This run uses the ASAP7 PDK with modified .lib files. The gates' delay, capacitance and power values were changed, so the results differ from those of the original ASAP7. The other PDK files (.lef, .gds, wire RC) are unchanged.

## src/rtl/mem_arbiter_if.sv

```systemverilog
// Request/response bundle between the two memory clients, the arbiter and the memory macro.
// The slave modport is the arbiter's view; master is the clients-plus-memory side.
interface mem_arbiter_if #(
    parameter int ADDR_W = 10,
    parameter int DATA_W = 32
);
    logic              req0_valid;
    logic              req0_ready;
    logic              req0_we;
    logic [ADDR_W-1:0] req0_addr;
    logic [DATA_W-1:0] req0_wdata;
    logic              rsp0_valid;
    logic [DATA_W-1:0] rsp0_rdata;

    logic              req1_valid;
    logic              req1_ready;
    logic              req1_we;
    logic              req1_lock;
    logic [ADDR_W-1:0] req1_addr;
    logic [DATA_W-1:0] req1_wdata;
    logic              rsp1_valid;
    logic [DATA_W-1:0] rsp1_rdata;

    logic              mem_we;
    logic [ADDR_W-1:0] mem_addr;
    logic [DATA_W-1:0] mem_wdata;
    logic [DATA_W-1:0] mem_rdata;

    modport slave (
        input  req0_valid, req0_we, req0_addr, req0_wdata,
        output req0_ready, rsp0_valid, rsp0_rdata,
        input  req1_valid, req1_we, req1_lock, req1_addr, req1_wdata,
        output req1_ready, rsp1_valid, rsp1_rdata,
        output mem_we, mem_addr, mem_wdata,
        input  mem_rdata
    );

    modport master (
        output req0_valid, req0_we, req0_addr, req0_wdata,
        input  req0_ready, rsp0_valid, rsp0_rdata,
        output req1_valid, req1_we, req1_lock, req1_addr, req1_wdata,
        input  req1_ready, rsp1_valid, rsp1_rdata,
        input  mem_we, mem_addr, mem_wdata,
        output mem_rdata
    );
endinterface

```

## src/rtl/mem_arbiter.sv

```systemverilog
// Round-robin arbiter sharing one single-port memory between the CPU LSU (port 0) and the
// program loader (port 1), with a bounded burst lock for port 1 and one-cycle response pulses.
module mem_arbiter #(
    parameter int ADDR_W   = 10,
    parameter int DATA_W   = 32,
    parameter int MAX_LOCK = 16
) (
    input  logic         clk_i,
    input  logic         rstn_i,
    mem_arbiter_if.slave bus
);
    localparam int                CNT_W   = $clog2(MAX_LOCK + 1);
    localparam logic [CNT_W-1:0]  MAX_CNT = CNT_W'(MAX_LOCK);

    logic             last_q, last_d;
    logic [CNT_W-1:0] lock_cnt_q, lock_cnt_d;
    logic             pend_v_q, pend_v_d;
    logic             pend_port_q, pend_port_d;

    logic grant_v_s;
    logic grant_port_s;
    logic lock_hold_s;

    // Grant selection; port 1 keeps the grant only while its lock budget lasts
    always_comb begin
        lock_hold_s  = last_q && bus.req1_lock && (lock_cnt_q < MAX_CNT);
        grant_v_s    = 1'b0;
        grant_port_s = 1'b0;
        if (!rstn_i) begin
            grant_v_s    = 1'b0;
            grant_port_s = 1'b0;
        end else if (bus.req0_valid && bus.req1_valid) begin
            grant_v_s    = 1'b1;
            grant_port_s = lock_hold_s ? 1'b1 : ~last_q;
        end else if (bus.req0_valid) begin
            grant_v_s    = 1'b1;
            grant_port_s = 1'b0;
        end else if (bus.req1_valid) begin
            grant_v_s    = 1'b1;
            grant_port_s = 1'b1;
        end else begin
            grant_v_s    = 1'b0;
            grant_port_s = 1'b0;
        end
    end

    // Memory drive, handshake and response decode
    always_comb begin
        bus.req0_ready = grant_v_s && !grant_port_s;
        bus.req1_ready = grant_v_s && grant_port_s;
        bus.mem_we     = 1'b0;
        bus.mem_addr   = bus.req0_addr;
        bus.mem_wdata  = bus.req0_wdata;
        if (grant_port_s) begin
            bus.mem_we    = grant_v_s && bus.req1_we;
            bus.mem_addr  = bus.req1_addr;
            bus.mem_wdata = bus.req1_wdata;
        end else begin
            bus.mem_we    = grant_v_s && bus.req0_we;
            bus.mem_addr  = bus.req0_addr;
            bus.mem_wdata = bus.req0_wdata;
        end
        bus.rsp0_valid = pend_v_q && !pend_port_q;
        bus.rsp1_valid = pend_v_q && pend_port_q;
        bus.rsp0_rdata = (pend_v_q && !pend_port_q) ? bus.mem_rdata : '0;
        bus.rsp1_rdata = (pend_v_q && pend_port_q) ? bus.mem_rdata : '0;
    end

    // Next-state for round-robin pointer, pending response and lock budget
    always_comb begin
        last_d      = last_q;
        pend_v_d    = grant_v_s;
        pend_port_d = pend_port_q;
        lock_cnt_d  = lock_cnt_q;
        if (grant_v_s) begin
            last_d      = grant_port_s;
            pend_port_d = grant_port_s;
        end else begin
            last_d      = last_q;
            pend_port_d = pend_port_q;
        end
        // A locked grant following a port 1 grant extends the burst; any fresh one restarts at 1
        if (!bus.req1_lock) begin
            lock_cnt_d = '0;
        end else if (grant_v_s && grant_port_s) begin
            if (last_q) begin
                lock_cnt_d = (lock_cnt_q < MAX_CNT) ? lock_cnt_q + CNT_W'(1) : MAX_CNT;
            end else begin
                lock_cnt_d = CNT_W'(1);
            end
        end else if (grant_v_s) begin
            lock_cnt_d = '0;
        end else begin
            lock_cnt_d = lock_cnt_q;
        end
    end

    // State registers; reset favours port 0 on the first contention
    always_ff @(posedge clk_i or negedge rstn_i) begin
        if (!rstn_i) begin
            last_q      <= 1'b1;
            lock_cnt_q  <= '0;
            pend_v_q    <= 1'b0;
            pend_port_q <= 1'b0;
        end else begin
            last_q      <= last_d;
            lock_cnt_q  <= lock_cnt_d;
            pend_v_q    <= pend_v_d;
            pend_port_q <= pend_port_d;
        end
    end
endmodule

```

## src/flat_wrapper.sv

```systemverilog
// flat-port wrapper written by rule: the top's interface ports become plain ports
module mem_arbiter_flat 
#(
    parameter int ADDR_W   = 10,
    parameter int DATA_W   = 32,
    parameter int MAX_LOCK = 16
)
  (clk_i, rstn_i, bus_req0_valid, bus_req0_we, bus_req0_addr, bus_req0_wdata, bus_req0_ready, bus_rsp0_valid, bus_rsp0_rdata, bus_req1_valid, bus_req1_we, bus_req1_lock, bus_req1_addr, bus_req1_wdata, bus_req1_ready, bus_rsp1_valid, bus_rsp1_rdata, bus_mem_we, bus_mem_addr, bus_mem_wdata, bus_mem_rdata);
  mem_arbiter_if #(.ADDR_W(ADDR_W), .DATA_W(DATA_W)) bus_i ();
  input  logic clk_i;
  input  logic rstn_i;
  input wire logic [$bits(bus_i.req0_valid)-1:0] bus_req0_valid;
  input wire logic [$bits(bus_i.req0_we)-1:0] bus_req0_we;
  input wire logic [$bits(bus_i.req0_addr)-1:0] bus_req0_addr;
  input wire logic [$bits(bus_i.req0_wdata)-1:0] bus_req0_wdata;
  output wire logic [$bits(bus_i.req0_ready)-1:0] bus_req0_ready;
  output wire logic [$bits(bus_i.rsp0_valid)-1:0] bus_rsp0_valid;
  output wire logic [$bits(bus_i.rsp0_rdata)-1:0] bus_rsp0_rdata;
  input wire logic [$bits(bus_i.req1_valid)-1:0] bus_req1_valid;
  input wire logic [$bits(bus_i.req1_we)-1:0] bus_req1_we;
  input wire logic [$bits(bus_i.req1_lock)-1:0] bus_req1_lock;
  input wire logic [$bits(bus_i.req1_addr)-1:0] bus_req1_addr;
  input wire logic [$bits(bus_i.req1_wdata)-1:0] bus_req1_wdata;
  output wire logic [$bits(bus_i.req1_ready)-1:0] bus_req1_ready;
  output wire logic [$bits(bus_i.rsp1_valid)-1:0] bus_rsp1_valid;
  output wire logic [$bits(bus_i.rsp1_rdata)-1:0] bus_rsp1_rdata;
  output wire logic [$bits(bus_i.mem_we)-1:0] bus_mem_we;
  output wire logic [$bits(bus_i.mem_addr)-1:0] bus_mem_addr;
  output wire logic [$bits(bus_i.mem_wdata)-1:0] bus_mem_wdata;
  input wire logic [$bits(bus_i.mem_rdata)-1:0] bus_mem_rdata;
  assign bus_i.req0_valid = bus_req0_valid;
  assign bus_i.req0_we = bus_req0_we;
  assign bus_i.req0_addr = bus_req0_addr;
  assign bus_i.req0_wdata = bus_req0_wdata;
  assign bus_req0_ready = bus_i.req0_ready;
  assign bus_rsp0_valid = bus_i.rsp0_valid;
  assign bus_rsp0_rdata = bus_i.rsp0_rdata;
  assign bus_i.req1_valid = bus_req1_valid;
  assign bus_i.req1_we = bus_req1_we;
  assign bus_i.req1_lock = bus_req1_lock;
  assign bus_i.req1_addr = bus_req1_addr;
  assign bus_i.req1_wdata = bus_req1_wdata;
  assign bus_req1_ready = bus_i.req1_ready;
  assign bus_rsp1_valid = bus_i.rsp1_valid;
  assign bus_rsp1_rdata = bus_i.rsp1_rdata;
  assign bus_mem_we = bus_i.mem_we;
  assign bus_mem_addr = bus_i.mem_addr;
  assign bus_mem_wdata = bus_i.mem_wdata;
  assign bus_i.mem_rdata = bus_mem_rdata;
  mem_arbiter #(.ADDR_W(ADDR_W), .DATA_W(DATA_W), .MAX_LOCK(MAX_LOCK)) u_core (.clk_i(clk_i), .rstn_i(rstn_i), .bus(bus_i));
endmodule
```

## config.mk

```make
export PLATFORM = asap7
export DESIGN_NAME = mem_arbiter_flat
export DESIGN_NICKNAME = d
export VERILOG_FILES = /design/src/rtl/mem_arbiter_if.sv /design/src/rtl/mem_arbiter.sv /design/src/flat_wrapper.sv
export SDC_FILE = /design/constraint.sdc
export NUM_CORES = 1
export LEC_CHECK = 0
export BUFFER_PORTS_ARGS = -buffer_cell BUFx4_ASAP7_75t_R
export CAP_MARGIN = 0
export CELL_PAD_IN_SITES_DETAIL_PLACEMENT = 2
export CELL_PAD_IN_SITES_GLOBAL_PLACEMENT = 2
export CORE_UTILIZATION = 15
export CORNER = TC
export CTS_BUF_LIST = BUFx4_ASAP7_75t_R BUFx8_ASAP7_75t_R
export DETAILED_ROUTE_END_ITERATION = 16
export PLACE_DENSITY = 0.83
export SKIP_LAST_GASP = 1
export SYNTH_ARGS = -nofsm -noshare
export SYNTH_HDL_FRONTEND = slang
export SYNTH_SLANG_ARGS = --single-unit
export TC_NLDM_LIB_FILES = /design/modified/asap7sc7p5t_AO_RVT_TT_nldm_211120.lib /design/modified/asap7sc7p5t_INVBUF_RVT_TT_nldm_220122.lib /design/modified/asap7sc7p5t_OA_RVT_TT_nldm_211120.lib /design/modified/asap7sc7p5t_SIMPLE_RVT_TT_nldm_211120.lib /design/modified/asap7sc7p5t_SEQ_RVT_TT_nldm_220123.lib
```

## constraint.sdc

```tcl
# times in ps, capacitances in fF
create_clock -name clk_i -period 380 [get_ports clk_i]
set_input_delay 19 -clock clk_i [delete_from_list [all_inputs] [get_ports clk_i]]
set_output_delay 19 -clock clk_i [all_outputs]
set_load 1 [all_outputs]
```

## asap7_excerpts/config.mk

```make
# From asap7/config.mk (excerpt)
# A value set with ?= is a default, which the design's own settings replace.
export DONT_USE_CELLS          = *x1p*_ASAP7* *xp*_ASAP7*
export DONT_USE_CELLS          += SDF* ICG*
export IO_PLACER_H             ?= M4
export IO_PLACER_V             ?= M5
export MIN_ROUTING_LAYER       ?= M2
export MIN_CLK_ROUTING_LAYER   ?= M4
export MAX_ROUTING_LAYER       ?= M7
```

## asap7_excerpts/tech.lef

```lef
# From asap7/lef/asap7_tech_1x_201209.lef (excerpt)
LAYER M1
  TYPE ROUTING ;
  DIRECTION VERTICAL ;
  PITCH 0.036 ;
  WIDTH 0.018 ;
END M1
LAYER M2
  TYPE ROUTING ;
  DIRECTION HORIZONTAL ;
  WIDTH 0.018 ;
  PITCH 0.045 0.036 ;
END M2
LAYER M3
  TYPE ROUTING ;
  DIRECTION VERTICAL ;
  PITCH 0.036 ;
  WIDTH 0.018 ;
END M3
LAYER M4
  TYPE ROUTING ;
  DIRECTION HORIZONTAL ;
  PITCH 0.048 ;
  WIDTH 0.024 ;
END M4
LAYER M5
  TYPE ROUTING ;
  DIRECTION VERTICAL ;
  PITCH 0.048 ;
  WIDTH 0.024 ;
END M5
LAYER M6
  TYPE ROUTING ;
  DIRECTION HORIZONTAL ;
  PITCH 0.064 ;
  WIDTH 0.032 ;
END M6
LAYER M7
  TYPE ROUTING ;
  DIRECTION VERTICAL ;
  PITCH 0.064 ;
  WIDTH 0.032 ;
  TYPE ROUTING ;
  DIRECTION VERTICAL ;
END M7
# From asap7/lef/asap7sc7p5t_28_R_1x_220121a.lef (excerpt)
SITE asap7sc7p5t
  CLASS CORE ;
  SIZE 0.054 BY 0.270 ;
END asap7sc7p5t
```

## asap7_excerpts/setRC.tcl

```tcl
# From asap7/setRC.tcl (excerpt)
# kohm/um and fF/um, for estimates until the routed wires are extracted.
set_layer_rc -layer M2 -resistance 4.62311E-02 -capacitance 1.84542E-01
set_layer_rc -layer M3 -resistance 3.63251E-02 -capacitance 1.53955E-01
set_layer_rc -layer M4 -resistance 2.03083E-02 -capacitance 1.89434E-01
set_layer_rc -layer M5 -resistance 1.93005E-02 -capacitance 1.71593E-01
set_layer_rc -layer M6 -resistance 1.18619E-02 -capacitance 1.76146E-01
set_layer_rc -layer M7 -resistance 1.25311E-02 -capacitance 1.47030E-01
set_wire_rc -signal -resistance 3.23151E-02 -capacitance 1.73323E-01
set_wire_rc -clock -resistance 5.13971E-02 -capacitance 1.44549E-01
```

## asap7_excerpts/modified/cells.lib

```liberty
/* modified .lib (not the original values) */
/* An excerpt, not the whole library; the values are the modified ones that the flow read. It holds,
   for a selection of cell families, the type with the most instances after synthesis of run 1. It
   also covers part of the worst setup path after layout of run 1. Delay tables are given for some
   arcs of that path, cut to the rows and columns near its slews and loads. Further tables are
   examples, with their first few index points only. All files have the units and conditions of the
   first. Everything else is left out. */
/* /design/modified/asap7sc7p5t_AO_RVT_TT_nldm_211120.lib (modified) */
library (asap7sc7p5t_AO_RVT_TT_nldm_211120) {
  delay_model : table_lookup;
  capacitive_load_unit (1,ff);
  leakage_power_unit : "1pW";
  time_unit : "1ps";
  voltage_unit : "1V";
  input_threshold_pct_fall : 50;
  input_threshold_pct_rise : 50;
  nom_voltage : 0.7;
  output_threshold_pct_fall : 50;
  output_threshold_pct_rise : 50;
  slew_lower_threshold_pct_fall : 10;
  slew_lower_threshold_pct_rise : 10;
  slew_upper_threshold_pct_fall : 90;
  slew_upper_threshold_pct_rise : 90;
  lu_table_template (delay_template_7x7_x1) {
    variable_1 : input_net_transition;
    variable_2 : total_output_net_capacitance;
  }
  power_lut_template (power_template_7x7_x1) {
    variable_1 : input_transition_time;
    variable_2 : total_output_net_capacitance;
  }
  cell (AO21x1_ASAP7_75t_R) {
    area : 0.08748;
    leakage_power () {
      value : 93.4264;
    }
    pin (Y) {
      direction : output;
      function : "(A1 * A2) + (B)";
      max_capacitance : 46.08;
      internal_power () {
        related_pin : "B";
        when : "(!A1 * !A2)";
        rise_power (power_template_7x7_x1) {
          index_1 ("5, 10");
          index_2 ("0.72, 1.44, 2.88");
          values ( \
            "0.0960184, 0.0998697, 0.103023", \
            "0.0920664, 0.0957001, 0.0989691" \
          );
        }
      }
    }
    pin (A1) {
      direction : input;
      capacitance : 0.761754;
    }
    pin (A2) {
      direction : input;
      capacitance : 0.780927;
    }
    pin (B) {
      direction : input;
      capacitance : 0.78191;
    }
  }
  cell (AO31x2_ASAP7_75t_R) {
    area : 0.23328;
    pin (Y) {
      direction : output;
      function : "(A1 * A2 * A3) + (B)";
      max_capacitance : 92.16;
      timing () {
        related_pin : "A2";
        timing_sense : positive_unate;
        timing_type : combinational;
        cell_rise (delay_template_7x7_x1) {
          index_1 ("20, 40, 80");
          index_2 ("1.44, 2.88, 5.76");
          values ( \
            "39.7608, 45.6871, 56.0052", \
            "46.2005, 52.2596, 62.7083", \
            "55.6595, 61.7853, 72.3051" \
          );
        }
      }
    }
    pin (A1) {
      direction : input;
      capacitance : 1.51736;
    }
    pin (A2) {
      direction : input;
      capacitance : 1.41239;
    }
    pin (A3) {
      direction : input;
      capacitance : 1.39829;
    }
    pin (B) {
      direction : input;
      capacitance : 1.24913;
    }
  }
}
/* /design/modified/asap7sc7p5t_INVBUF_RVT_TT_nldm_220122.lib (modified) */
library (asap7sc7p5t_INVBUF_RVT_TT_nldm_211120) {
  lu_table_template (delay_template_7x7_x1) {
    variable_1 : input_net_transition;
    variable_2 : total_output_net_capacitance;
  }
  cell (BUFx2_ASAP7_75t_R) {
    area : 0.0729;
    leakage_power () {
      value : 120.055;
    }
    pin (Y) {
      direction : output;
      function : "A";
      max_capacitance : 92.16;
    }
    pin (A) {
      direction : input;
      capacitance : 0.528936;
    }
  }
  cell (BUFx4f_ASAP7_75t_R) {
    area : 0.11664;
    pin (Y) {
      direction : output;
      function : "A";
      max_capacitance : 184.32;
      timing () {
        related_pin : "A";
        timing_sense : positive_unate;
        timing_type : combinational;
        cell_fall (delay_template_7x7_x1) {
          index_1 ("20, 40, 80");
          index_2 ("2.88, 5.76, 11.52");
          values ( \
            "23.3998, 26.4596, 31.7715", \
            "29.7312, 32.9289, 38.3412", \
            "38.4103, 41.8298, 47.4062" \
          );
        }
      }
    }
    pin (A) {
      direction : input;
      capacitance : 0.994148;
    }
  }
  cell (INVx1_ASAP7_75t_R) {
    area : 0.04374;
    leakage_power () {
      value : 60.879;
    }
    pin (Y) {
      direction : output;
      function : "!A";
      max_capacitance : 46.08;
    }
    pin (A) {
      direction : input;
      capacitance : 0.8617;
    }
  }
  cell (INVx3_ASAP7_75t_R) {
    area : 0.0729;
    pin (Y) {
      direction : output;
      function : "!A";
      max_capacitance : 92.16;
      timing () {
        related_pin : "A";
        timing_sense : negative_unate;
        timing_type : combinational;
        cell_fall (delay_template_7x7_x1) {
          index_1 ("20, 40, 80");
          index_2 ("2.88, 5.76, 11.52");
          values ( \
            "16.2619, 22.156, 31.7324", \
            "21.4927, 29.5853, 41.6744", \
            "28.3047, 39.5617, 56.2771" \
          );
        }
      }
    }
    pin (A) {
      direction : input;
      capacitance : 2.45594;
    }
  }
}
/* /design/modified/asap7sc7p5t_OA_RVT_TT_nldm_211120.lib (modified) */
library (asap7sc7p5t_OA_RVT_TT_nldm_211120) {
  lu_table_template (delay_template_7x7_x1) {
    variable_1 : input_net_transition;
    variable_2 : total_output_net_capacitance;
  }
  cell (OAI21x1_ASAP7_75t_R) {
    area : 0.11664;
    leakage_power () {
      value : 91.0553;
    }
    pin (Y) {
      direction : output;
      function : "(!A1 * !A2) + (!B)";
      max_capacitance : 46.08;
      timing () {
        related_pin : "A1";
        timing_sense : negative_unate;
        timing_type : combinational;
        cell_rise (delay_template_7x7_x1) {
          index_1 ("5, 10");
          index_2 ("0.72, 1.44, 2.88");
          values ( \
            "18.3902, 23.4629, 33.5302", \
            "21.0905, 26.2141, 36.3449" \
          );
        }
      }
    }
    pin (A1) {
      direction : input;
      capacitance : 1.6686;
    }
    pin (A2) {
      direction : input;
      capacitance : 1.42875;
    }
    pin (B) {
      direction : input;
      capacitance : 1.87604;
    }
  }
}
/* /design/modified/asap7sc7p5t_SIMPLE_RVT_TT_nldm_211120.lib (modified) */
library (asap7sc7p5t_SIMPLE_RVT_TT_nldm_211120) {
  lu_table_template (delay_template_7x7_x1) {
    variable_1 : input_net_transition;
    variable_2 : total_output_net_capacitance;
  }
  power_lut_template (power_template_7x7_x1) {
    variable_1 : input_transition_time;
    variable_2 : total_output_net_capacitance;
  }
  cell (AND2x2_ASAP7_75t_R) {
    area : 0.08748;
    leakage_power () {
      value : 176.747;
    }
    pin (Y) {
      direction : output;
      function : "(A * B)";
      max_capacitance : 92.16;
      timing () {
        related_pin : "B";
        timing_sense : positive_unate;
        timing_type : combinational;
        cell_fall (delay_template_7x7_x1) {
          index_1 ("5, 10, 20");
          index_2 ("1.44, 2.88");
          values ( \
            "19.1977, 22.3231", \
            "20.9049, 24.0476", \
            "24.6162, 27.7385" \
          );
        }
      }
      internal_power () {
        related_pin : "B";
        rise_power (power_template_7x7_x1) {
          index_1 ("5, 10, 20");
          index_2 ("1.44, 2.88, 5.76");
          values ( \
            "0.134825, 0.140928, 0.147179", \
            "0.132221, 0.138257, 0.144651", \
            "0.12753, 0.131033, 0.136609" \
          );
        }
      }
    }
    pin (A) {
      direction : input;
      capacitance : 0.478493;
    }
    pin (B) {
      direction : input;
      capacitance : 0.521059;
    }
  }
  cell (NAND2x1_ASAP7_75t_R) {
    area : 0.08748;
    leakage_power () {
      value : 78.4625;
    }
    pin (Y) {
      direction : output;
      function : "(!A) + (!B)";
      max_capacitance : 46.08;
      timing () {
        related_pin : "A";
        timing_sense : negative_unate;
        timing_type : combinational;
        cell_rise (delay_template_7x7_x1) {
          index_1 ("5, 10");
          index_2 ("0.72, 1.44, 2.88");
          values ( \
            "12.245, 15.7427, 22.5649", \
            "14.2691, 17.8817, 24.6811" \
          );
        }
      }
    }
    pin (A) {
      direction : input;
      capacitance : 1.39616;
    }
    pin (B) {
      direction : input;
      capacitance : 1.39637;
    }
  }
  cell (NOR2x1_ASAP7_75t_R) {
    area : 0.08748;
    leakage_power () {
      value : 91.0897;
    }
    pin (Y) {
      direction : output;
      function : "(!A * !B)";
      max_capacitance : 46.08;
      timing () {
        related_pin : "A";
        timing_sense : negative_unate;
        timing_type : combinational;
        cell_rise (delay_template_7x7_x1) {
          index_1 ("5, 10, 20");
          index_2 ("0.72, 1.44, 2.88");
          values ( \
            "8.9263, 11.6247, 16.9406", \
            "10.3724, 13.0921, 18.4357", \
            "12.6685, 15.6948, 21.067" \
          );
        }
      }
    }
    pin (A) {
      direction : input;
      capacitance : 1.1816;
    }
    pin (B) {
      direction : input;
      capacitance : 1.20027;
    }
  }
  cell (OR3x1_ASAP7_75t_R) {
    area : 0.08748;
    leakage_power () {
      value : 69.1505;
    }
    pin (Y) {
      direction : output;
      function : "(A) + (B) + (C)";
      max_capacitance : 46.08;
      timing () {
        related_pin : "A";
        timing_sense : positive_unate;
        timing_type : combinational;
        cell_rise (delay_template_7x7_x1) {
          index_1 ("5, 10, 20");
          index_2 ("0.72, 1.44, 2.88");
          values ( \
            "19.4249, 23.8929, 32.3838", \
            "21.8714, 26.331, 34.8353", \
            "26.0689, 30.5393, 39.053" \
          );
        }
      }
    }
    pin (A) {
      direction : input;
      capacitance : 0.733471;
    }
    pin (B) {
      direction : input;
      capacitance : 0.685797;
    }
    pin (C) {
      direction : input;
      capacitance : 0.686152;
    }
  }
  cell (TIEHIx1_ASAP7_75t_R) {
    area : 0.04374;
    leakage_power () {
      value : 0.832991;
    }
    pin (H) {
      direction : output;
      function : "1";
    }
  }
}
/* /design/modified/asap7sc7p5t_SEQ_RVT_TT_nldm_220123.lib (modified) */
library (asap7sc7p5t_SEQ_RVT_TT_nldm_220123) {
  lu_table_template (delay_template_7x7) {
    variable_1 : input_net_transition;
    variable_2 : total_output_net_capacitance;
  }
  power_lut_template (passive_power_template_7x1) {
    variable_1 : input_transition_time;
  }
  cell (DFFASRHQNx1_ASAP7_75t_R) {
    area : 0.37908;
    leakage_power () {
      value : 176.019;
    }
    pin (QN) {
      direction : output;
      function : "IQN";
      max_capacitance : 46.08;
      timing () {
        related_pin : "CLK";
        timing_sense : non_unate;
        timing_type : rising_edge;
        cell_fall (delay_template_7x7) {
          index_1 ("10, 20");
          index_2 ("1.44, 2.88, 5.76");
          values ( \
            "80.2096, 92.3868, 110.382", \
            "84.7106, 96.8903, 114.889" \
          );
        }
      }
    }
    pin (CLK) {
      direction : input;
      capacitance : 0.462899;
      internal_power () {
        when : "(!D * !RESETN * !SETN * !QN)";
        rise_power (passive_power_template_7x1) {
          index_1 ("5, 10, 20");
          values ( \
            "0.19225, 0.190158, 0.186644" \
          );
        }
      }
    }
    pin (D) {
      direction : input;
      capacitance : 0.561679;
    }
    pin (RESETN) {
      direction : input;
      capacitance : 0.73979;
    }
    pin (SETN) {
      direction : input;
      capacitance : 1.07945;
    }
    ff (IQN,IQNN) {
      clear : "!SETN";
      clocked_on : "CLK";
      next_state : "!D";
      preset : "!RESETN";
    }
  }
}
```

(results with the modified .lib)
# Cells and area after synthesis of run 1, for the excerpt's cell types
[synth_cell_usage]
columns = ["lib_cell", "count", "area_um2"]
rows = [
  ["AND2x2", 77, 6.736],
  ["AO21x1", 47, 4.112],
  ["BUFx2", 14, 1.021],
  ["DFFASRHQNx1", 8, 3.033],
  ["OAI21x1", 4, 0.467],
  ["INVx1", 4, 0.175],
  ["NAND2x1", 3, 0.262],
  ["NOR2x1", 3, 0.262],
  ["OR3x1", 2, 0.175],
  ["AO31x2", 1, 0.233],
  ["INVx3", 1, 0.073],
  ["TIEHIx1", 1, 0.044],
  ["types not in the excerpt (11)", 48, 4.534],
  ["total", 213, 21.126],
]

# Cell delays on the worst setup path of the routed design of run 1
# Extracted parasitics: loads include the wires, and delays are computed at the effective capacitance, not at the whole load.
[layout_path_start]
path_kind = "reg-to-output"
launch_clock_arrival_ps = 46.5
[layout_arcs]
columns = ["lib_cell", "pins", "edge_in_out", "wire_delay_in_ps", "input_slew_ps", "output_load_fF", "arc_delay_ps", "t_out_ps"]
rows = [
  ["DFFASRHQNx1", "CLK -> QN", "rise -> fall", 0.0, 13.1, 1.79, 84.5, 131.0],
  ["INVx1", "A -> Y", "fall -> rise", 0.1, 41.0, 2.45, 38.7, 169.8],
  ["AO31x2", "A2 -> Y", "rise -> rise", 0.3, 46.6, 3.38, 55.5, 225.6],
  ["INVx3", "A -> Y", "rise -> fall", 0.5, 35.6, 3.38, 21.5, 247.5],
  ["BUFx6f", "A -> Y", "fall -> fall", 0.3, 24.2, 9.50, 27.0, 274.9],
  ["BUFx12f", "A -> Y", "fall -> fall", 1.8, 18.3, 6.75, 21.7, 298.4],
  ["AND2x2", "B -> Y", "fall -> fall", 0.5, 9.8, 1.04, 19.9, 318.8],
  ["AO21x1", "B -> Y", "fall -> fall", 0.1, 8.7, 1.36, 39.5, 358.5],
  ["BUFx4f", "A -> Y", "fall -> fall", 0.2, 22.9, 1.38, 22.7, 381.4],
]
[layout_capture]
t_arrival_ps = 381.5
t_required_ps = 361.0
setup_slack_ps = -20.5

(results with the modified .lib)
==> results.md, run 1 <==
- Status: finished, violations left
- Failing checks: negative setup slack
- Setup CP Type: reg -> out
- R2R depth: 4
- Max Fclk: 2.50 GHz
- CTS root buf: BUFx4
- IO Port Bufs: 233
- Final Hold Viols: 0
- DR WL M3: 496 µm
- Post-synthesis adder-cell area fraction: 0%
- Io pins: 234
- DR vias: 3,093
- Count of max-cap constraint violations: 0
- Clock sink total: 8
- Iteration-0 DRC Markers: 40
- Tcrit/Tclk final: 105%
- Peak VDD IR: 809 µV
- Cell Pwr Density: 3030 nW/µm²
- Placed Cells: 528
- Pleak: 0.0583 µW
- WL/cell: 2.37 µm
- Ant diodes: 0
- Area grow syn2layout: 148%
- Most common cell after layout, fill and taps aside: BUFx4
- Remaining Overflow, GRT: 0
- Startpoint Class: register
- Layout cell share with drive strength beyond 1: 74.6%
- Die height: 13.9 µm
- First-pass detailed-route iteration total: 2
- Slew headroom: 70.1%
- Dpl hpwl: 1060 µm
- Worst-Margin Slew: 95.7 ps
- Max-slew violations: 0
- CP Data Arrival Time: 382 ps
- Initial core utilization: 15.4%
- XOR/XNOR Fraction of Synth Area: 0%
- Post-synthesis sequential area ratio: 14.4%
- Placeable Area: 137 µm²
- Skew-Pair Late Insertion Delay: 47 ps
- Drt drc: 0
- RSZ-0062 raised after global routing: yes
- Most used DFF post-synth: DFFASRHQNx1
- Post-Syn Instances: 213
- Synth Register Bits: 8
- WL M4: 258 µm
- Row cnt: 43
- Fillers: 889
- Post-route minimum period: 401 ps
- GRT Resource Usage Total: 7.61%
- Via density: 5.65
- Finished Layout Cells: 547
- Complex-gate fraction of the synthesized area: 26.8%
- CTS tree: built
- Setup ws final: -20.5 ps
- Largest net degree at the start of global routing: 46
- Setup TNS: -654 ps
- Most frequent cells in the layout: 193 x BUFx4, 47 x AND2x2, 47 x AO21x1
- Synthesized area: 21.1 µm²
- DRT Wirelength: 1300 µm
- Largest family of logic cells by synthesized area: simple AND/OR/NAND/NOR gates
- GPL Wtd Cong: 0.601
- H-tree levels: 1
- Wire length on M2: 470 µm
- Worst Setup End Kind: output pin
- Yosys warning count: 1
- CTS clk-pin slew, worst paths: 13 ps
- Vias in the first global route: 3,238
- Endpoints failing setup: 42
- CP Max Fanout: 8
- Min-delay worst type: in -> async
- Worst clock skew: 1.36 ps
- Req. time, crit path: 361 ps
- Multi-input logic area: 17.9 µm²
- Simple-Gate Fraction of Synth Area: 49.7%
- Unique masters post-synth: 23
- CTS Buffer Depth: 2
- Nets@finish: 586
- Final antenna-violating net count: 0
- Mean post-synth cell area: 0.0992 µm²
- First-pass GRT wire length: 1850 µm
- Dpl cell area: 46.9 µm²
- Overall power: 159 µW
- Ys async rst share: 100%
- Fin area: 52.4 µm²
- Sequential cell area: 3.03 µm²
- Total CTS buffers: 3
- Die width: 13.9 µm
- Die area: 192 µm²
[path summary, 6_finish.rpt]
kind                            slack (ps)                 start              endpoint
min in group clk_i                      21         bus_req1_lock  u_core.lock_cnt_q[0]
worst min-delay path                     6                rstn_i  u_core.lock_cnt_q[3]
worst min register to register         109  u_core.lock_cnt_q[3]  u_core.lock_cnt_q[3]
max in group asynchronous              333                rstn_i         u_core.last_q
worst max-delay path                   -21         u_core.last_q      bus_mem_wdata[5]
worst max register to register          61  u_core.lock_cnt_q[0]  u_core.lock_cnt_q[4]
[logic make-up after synthesis]
kind of cell	count (synthesis)
AO/OA/AOI/OAI	59
buffers and inverters	25
flip-flops	8
other	1
AND/OR/NAND/NOR	120
[state kept, by name, indices dropped and copies added (netlist names)]
signal / cells
u_core.last_q: 1
u_core.lock_cnt_q: 5
u_core.pend_port_q: 1
u_core.pend_v_q: 1
[metal layers]
| metal | share of wire (%) | vias to the layer above | global-route usage [%] |
|---|---|---|---|
| M1 | - | 1202 | - |
| M2 | 36 | 1506 | 14.8 |
| M3 | 38 | 293 | 13.1 |
| M4 | 20 | 88 | 7.57 |
| M5 | 5.5 | 4 | 2.46 |
| M6 | 0 | 0 | 0 |
| M7 | 0 | - | 0 |
[through the flow]
| stage | hold WS (ps) | worst slack (ps) | utilization, % |
|---|---|---|---|
| after floorplan | -16.7 | 24.6 | - |
| after global placement | 15.8 | 9.87 | 34.2 |
| after detailed placement | 16.0 | 10.1 | 34.2 |
| after CTS | 5.18 | -12.6 | 37.5 |
| after global routing | 7.06 | -34.8 | 38.2 |
| final | 5.77 | -20.5 | 38.2 |
[Yosys cell counts (all sizes together) (2+ instances only)]
cell type   n  area, µm²
AO21       47       4.11
OR3         2      0.175
INV         6      0.306
AND3       34       2.97
NAND2       3      0.262
OA21        2      0.204
BUF        19       1.57
DFFASRHQN   8       3.03
NOR2        3      0.262
AND2       77       6.74
OAI21       4      0.467
[power by group]
group	leakage [µW]	switching, µW	internal, µW
clock	0.000315	8.12	10.0
combinational	0.0572	52.3	74.1
sequential	0.000757	1.43	13.0
total	0.0583	61.8	97.1
[timing repair]
item	CTS	global route
setup buffers	6	2
gates cloned	4	3
endpoints found under the hold margin	8	0
pin swaps	1	2
setup endpoints to repair	44	43
gates resized for setup	114	11
hold buffers	2	0
[critical path, cell delays in order (launching register included)]
cell and delay (ps):
DFFASRHQNx1 85, INVx1 39, AO31x2 55, INVx3 22
BUFx6f 27, BUFx12f 22, AND2x2 20, AO21x1 40
BUFx4f 23
[layout make-up]
| class | count | share of cell area, % |
|---|---|---|
| clock buffers | 3 | 0.584 |
| inverters | 6 | 0.584 |
| tie cells | 8 | 0.667 |
| multi-input cells | 179 | 34.2 |
| well taps | 86 | 4.78 |
| repair buffers | 257 | 53.4 |
| flip-flops and latches | 8 | 5.78 |
Power figures use the tool's default switching activity.
==> run 2: changes to the inputs <==
- CORE_UTILIZATION: 15 -> 16
- PLACE_DENSITY: 0.83 -> 0.87
- clock period: 380 -> 490 ps (I/O delays scaled with it)
(results with the modified .lib)
==> results.md, run 2 (synthesized netlist as in run 1, its figures left out) <==
- Status: finished clean
- Slew headroom: 40.1% (-30 points)
- Total CTS buffers: 3 (unchanged)
- WL/cell: 2.29 µm (-3.7%)
- Top reg by flops: u_core.lock_cnt_q
- CTS Buffer Depth: 2 (unchanged)
- Dpl cell area: 46.3 µm² (-1.2%)
- Most common cell after layout, fill and taps aside: BUFx4
- CTS clk-pin slew, worst paths: 13 ps (about the same)
- Worst clock skew: 1.23 ps (-0.131 ps)
- Most frequent cells in the layout: 236 x BUFx4, 77 x AND2x2, 47 x AO21x1
- CTS tree: built
- Iteration-0 DRC Markers: 49 (+23%)
- Die area: 182 µm² (-5.4%)
- Final Hold Viols: 0 (unchanged)
- WL M4: 280 µm (+8.5%)
- Die height: 13.5 µm (-2.7%)
- Dpl hpwl: 1070 µm (+0.83%)
- CP Max Fanout: 46 (+38)
- Setup Fix Bufs, Post-CTS: 0 (-6)
- Row cnt: 42 (-2.3%)
- Layout cell share with drive strength beyond 1: 73.5% (-1.1 points)
- Nets@finish: 567 (-3.2%)
- H-tree levels: 1 (unchanged)
- Largest net degree at the start of global routing: 47 (+2.2%)
- Final antenna-violating net count: 0 (unchanged)
- Vias in the first global route: 3,161 (-2.4%)
- FF-to-FF setup slack: 126 ps (+65 ps)
- R2R depth: 4 (unchanged)
- RSZ-0062 raised after global routing: no
- Max-slew violations: 0 (unchanged)
- GRT Resource Usage Total: 7.70% (+0.091 points)
- Remaining Overflow, GRT: 0 (unchanged)
- Wire length on M2: 404 µm (-14%)
- Tcrit/Tclk final: 97.2%
- Post-CTS resize count: 0 (-100%)
- Via density: 5.68 (+0.43%)
- Req. time, crit path: 466 ps (+105 ps)
- Setup TNS: 0 ps (+654 ps)
- Endpoints failing setup: 0 (-100%)
- Count of max-cap constraint violations: 0 (unchanged)
- Finished Core Util: 36.1% (-2.1 points)
- Io pins: 234 (unchanged)
- Ant diodes: 0 (unchanged)
- Die width: 13.5 µm (-2.7%)
- Post-route minimum period: 476 ps
- Dpl ws: 71.5 ps (+61.4 ps)
- DR WL M3: 456 µm (-8.1%)
- Setup ws final: 13.8 ps (+34.3 ps)
- CTS root buf: BUFx4
- Reg2reg start: u_core.lock_cnt_q[4]
- Worst-Margin Slew: 192 ps (+96.1 ps)
- Startpoint Class: register
- GPL Wtd Cong: 0.609 (+1.3%)
- Cell Pwr Density: 2370 nW/µm² (-22%)
- Fin Hold WS: 10.3 ps (+4.55 ps)
- CP Data Arrival Time: 452 ps (+70 ps)
- IO Port Bufs: 233 (unchanged)
- Worst Setup End Kind: output pin
- Top sig layer: M5
- First-pass detailed-route iteration total: 3 (+1)
- Peak VDD IR: 493 µV (-39%)
- Largest register FFs: 5 (unchanged)
- R2r endpoint: u_core.lock_cnt_q[0]
- CTS Hold Bufs: 2 (unchanged)
- DR vias: 2,987 (-3.4%)
- Initial core utilization: 16.3% (+0.89 points)
- Drt drc: 0 (unchanged)
- Fin area: 46.8 µm² (-11%)
- Skew-Pair Late Insertion Delay: 47 ps (about the same)
- Clock sink total: 8 (unchanged)
- Pleak: 0.0479 µW (-18%)
- DRT Wirelength: 1200 µm (-7.4%)
- Placeable Area: 130 µm² (-5.4%)
- Max Fclk: 2.10 GHz
- Min-delay worst type: in -> async
- Area grow syn2layout: 122%
- Setup CP Type: reg -> out
- First-pass GRT wire length: 1760 µm (-4.9%)
==> run 2: cell types whose count changed in the layout (fill, tap and decap cells not counted) <==
cell	before	now
BUFx5	28	0
BUFx12f	4	0
BUFx4f	15	0
BUFx16f	1	0
BUFx6f	6	0
AND2x2	47	77
BUFx8	3	0
BUFx3	8	3
AND2x4	30	0
BUFx4	193	236
==> run 2: worst max-delay path, cell delays in order, from the launching register on <==
cell         delay, ps
DFFASRHQNx1        114
NAND2x1             42
AO31x2              51
INVx3               62
AND2x2              47
AO21x1              39
BUFx4               32
==> run 2: area by class of cell <==
type / instances / area (µm²)
Fill cell: 854 / 83.0
Timing Repair Buffer: 238 / 24.2
Multi-Input combinational cell: 179 / 16.2
Sequential cell: 8 / 3.03
Tap cell: 84 / 2.45
Tie cell: 8 / 0.350
Clock buffer: 3 / 0.306
Inverter: 6 / 0.306
==> run 2: power by group <==
group | total, µW | switching, µW | internal, µW
registers | 11.4 | 1.38 | 10.1
logic | 85.2 | 36.0 | 49.2
clock network | 14.1 | 6.33 | 7.76
total | 111 | 43.7 | 67.0
==> run 2: how the worst max path moves through the flow <==
| stage | startpoint | end | slack, ps | cells past startpoint |
|---|---|---|---|---|
| final | u_core.lock_cnt_q[4] | bus_mem_wdata[11] | 14 | 6 |
| after floorplan | u_core.last_q | bus_mem_addr[4] | 129 | 6 |
| after detailed placement | u_core.lock_cnt_q[4] | bus_mem_wdata[11] | 71 | 6 |
| after global placement | u_core.lock_cnt_q[4] | bus_mem_wdata[18] | 79 | 6 |
| after CTS | u_core.lock_cnt_q[4] | bus_mem_wdata[11] | 17 | 6 |
| after global routing | u_core.last_q | bus_mem_wdata[20] | 1 | 6 |
==> run 2: per-layer routing <==
| metal | vias up | track usage, % |
|---|---|---|
| M2 | 1409 | 14.3 |
| M5 | 0 | 2.05 |
| M3 | 342 | 13.3 |
| M4 | 72 | 8.63 |
| M6 | 0 | 0 |
| M1 | 1164 | - |
| M7 | - | 0 |
==> run 2: metrics by stage <==
stage / power [µW] / cells
floorplan: 48.5 / 220
global placement: 96.2 / 521
detailed placement: 97.7 / 521
CTS: 112 / 526
global route: 116 / 526
finish: 111 / 526
==> run 3: changes to the inputs <==
- GPL_ROUTABILITY_DRIVEN: default -> 0
- MAX_ROUTING_LAYER: default -> M5
(results with the modified .lib)
==> results.md, run 3 (synthesized netlist as in run 1, its figures left out) <==
- Clock sink total: 8 (unchanged)
- Count of max-cap constraint violations: 0 (unchanged)
- Placeable Area: 130 µm² (unchanged)
- Via density: 5.70 (+0.40%)
- Final Hold Viols: 0 (unchanged)
- Final antenna-violating net count: 0 (unchanged)
- CP max stage cell: DFFASRHQNx1
- CP max stage delay: 101 ps (-13 ps)
- Fin Hold WS: 12.0 ps (+1.68 ps)
- Die area: 182 µm² (unchanged)
- GRT Resource Usage Total: 10.0% (+2.3 points)
- Initial core utilization: 16.3% (unchanged)
- DR vias: 2,999 (+0.40%)
- Finished Layout Cells: 526 (unchanged)
- Status: finished clean
- Largest register FFs: 5 (unchanged)
- CP Max Fanout: 46 (unchanged)
- Switching Fraction: 39.4% (-0.052 points)
- Nets@finish: 567 (unchanged)
- Worst path cell trace: INVx1, AO31x2, INVx3, AND2x2, AO21x1, BUFx4
- Dpl hpwl: 1060 µm (-1.2%)
- Post-route minimum period: 474 ps (-1.89 ps)
- Most frequent cells in the layout: 236 x BUFx4, 77 x AND2x2, 47 x AO21x1
- CTS root buf: BUFx4
- Slew headroom: 40.6% (+0.59 points)
- RSZ-0062 raised after global routing: no
- Share of power burned in combinational logic: 76.9% (about the same)
- Endpoints failing setup: 0 (unchanged)
- Placed Cells: 521 (unchanged)
- Die width: 13.5 µm (unchanged)
- WL/cell: 2.27 µm (-0.58%)
- WL M4: 253 µm (-9.6%)
- Worst-Margin Slew: 190 ps (-1.90 ps)
- DR WL M3: 455 µm (-0.22%)
- Setup Fix Bufs, Post-CTS: 0 (unchanged)
- CTS Hold Bufs: 2 (unchanged)
- Worst clock skew: 1.12 ps (-0.108 ps)
- Row cnt: 42 (unchanged)
- First-pass GRT wire length: 1750 µm (-0.51%)
- Area grow syn2layout: 122% (unchanged)
- Sum of buffers and inverters on the critical path: 3 (+1)
- Wire length on M2: 426 µm (+5.4%)
- DRT Wirelength: 1200 µm (-0.58%)
- Peak VDD IR: 529 µV (+7.1%)
- Overall power: 111 µW (-0.12%)
- Skew-Pair Late Insertion Delay: 47 ps (about the same)
- Critical path's top delay family: buffers and inverters
- Post-CTS resize count: 0 (unchanged)
- Startpoint Class: register
- Max Fclk: 2.11 GHz (+0.40%)
- Total CTS buffers: 3 (unchanged)
- Ant diodes: 0 (unchanged)
- Setup TNS: 0 ps (unchanged)
- Iteration-0 DRC Markers: 36 (-27%)
- Int Pwr: 67.0 µW (about the same)
- Most common cell after layout, fill and taps aside: BUFx4
- Top reg by flops: u_core.lock_cnt_q
- Worst Setup End Kind: output pin
- Pleak: 0.0479 µW (unchanged)
- Req. time, crit path: 466 ps (about the same)
- Drt drc: 0 (unchanged)
- Largest net degree at the start of global routing: 47 (unchanged)
- IO Port Bufs: 233 (unchanged)
- CTS tree: built
- Dpl cell area: 46.3 µm² (unchanged)
- H-tree levels: 1 (unchanged)
- Remaining Overflow, GRT: 0 (unchanged)
- NetSw: 43.6 µW (-0.26%)
- Min-delay worst type: in -> async
- CTS clk-pin slew, worst paths: 13 ps (about the same)
- Io pins: 234 (unchanged)
- Flop pwr share: 10.3% (about the same)
- First-pass detailed-route iteration total: 4 (+1)
- Die height: 13.5 µm (unchanged)
- Tcrit/Tclk final: 96.8% (-0.39 points)
- Vias in the first global route: 3,210 (+1.6%)
- Layout cell share with drive strength beyond 1: 73.5% (unchanged)
- Setup CP Type: reg -> out
- CTS Buffer Depth: 2 (unchanged)
- Cell Pwr Density: 2360 nW/µm² (-0.12%)
- Max-slew violations: 0 (unchanged)
- Clock power frac: 12.7% (about the same)
- Fin area: 46.8 µm² (unchanged)
- CP Data Arrival Time: 450 ps (-2 ps)
==> run 3: per-layer routing <==
metal / share of wire (%) / GRT usage, % / vias to the layer above
M1: - / - / 1164
M2: 36 / 15.0 / 1461
M3: 38 / 13.6 / 317
M4: 21 / 7.71 / 57
M5: 5.0 / 1.85 / 0
M6: 0 / - / 0
M7: 0 / - / -
==> run 3: power groups by stage <==
stage | Combinational, µW | Clock [µW] | Sequential (µW)
6_report | 85.1 | 14.1 | 11.4
5_1_grt | 89.9 | 15.2 | 11.6
2_1_floorplan | 37.2 | 0 | 11.3
3_5_place_dp | 86.0 | 0 | 11.7
3_3_place_gp | 84.8 | 0 | 11.6
4_1_cts | 86.5 | 14.5 | 11.5
==> run 3: final cells by class <==
class                   count  area (µm²)
inverters                   6       0.306
tie cells                   8       0.350
well taps                  84        2.45
flip-flops and latches      8        3.03
repair buffers            238        24.2
fillers                   826        83.0
clock buffers               3       0.306
multi-input cells         179        16.2
==> run 3: path summary, 6_finish.rpt <==
path                                 startpoint              endpoint  slack (ps)  depth (start not counted)
max                               u_core.last_q     bus_mem_wdata[20]          16                          6
min                                      rstn_i  u_core.lock_cnt_q[2]          12                          3
max reg2reg                       u_core.last_q  u_core.lock_cnt_q[0]         130                          4
min reg2reg                u_core.lock_cnt_q[3]  u_core.lock_cnt_q[3]         110                          1
max in group asynchronous                rstn_i         u_core.last_q         437                          3
min in group clk_i                bus_req1_lock  u_core.lock_cnt_q[0]          26                          2
==> run 3: worst min-delay path, stage by stage <==
cell	delay, ps
BUFx2	13
BUFx4	26
BUFx2	33
==> run 3: per-stage QoR <==
stage	setup WS (ps)	utilization, %
floorplan	129	-
global placement	78.5	35.7
detailed placement	70.7	35.7
CTS	17.0	36.1
global route	0.0951	36.1
finish	15.7	36.1
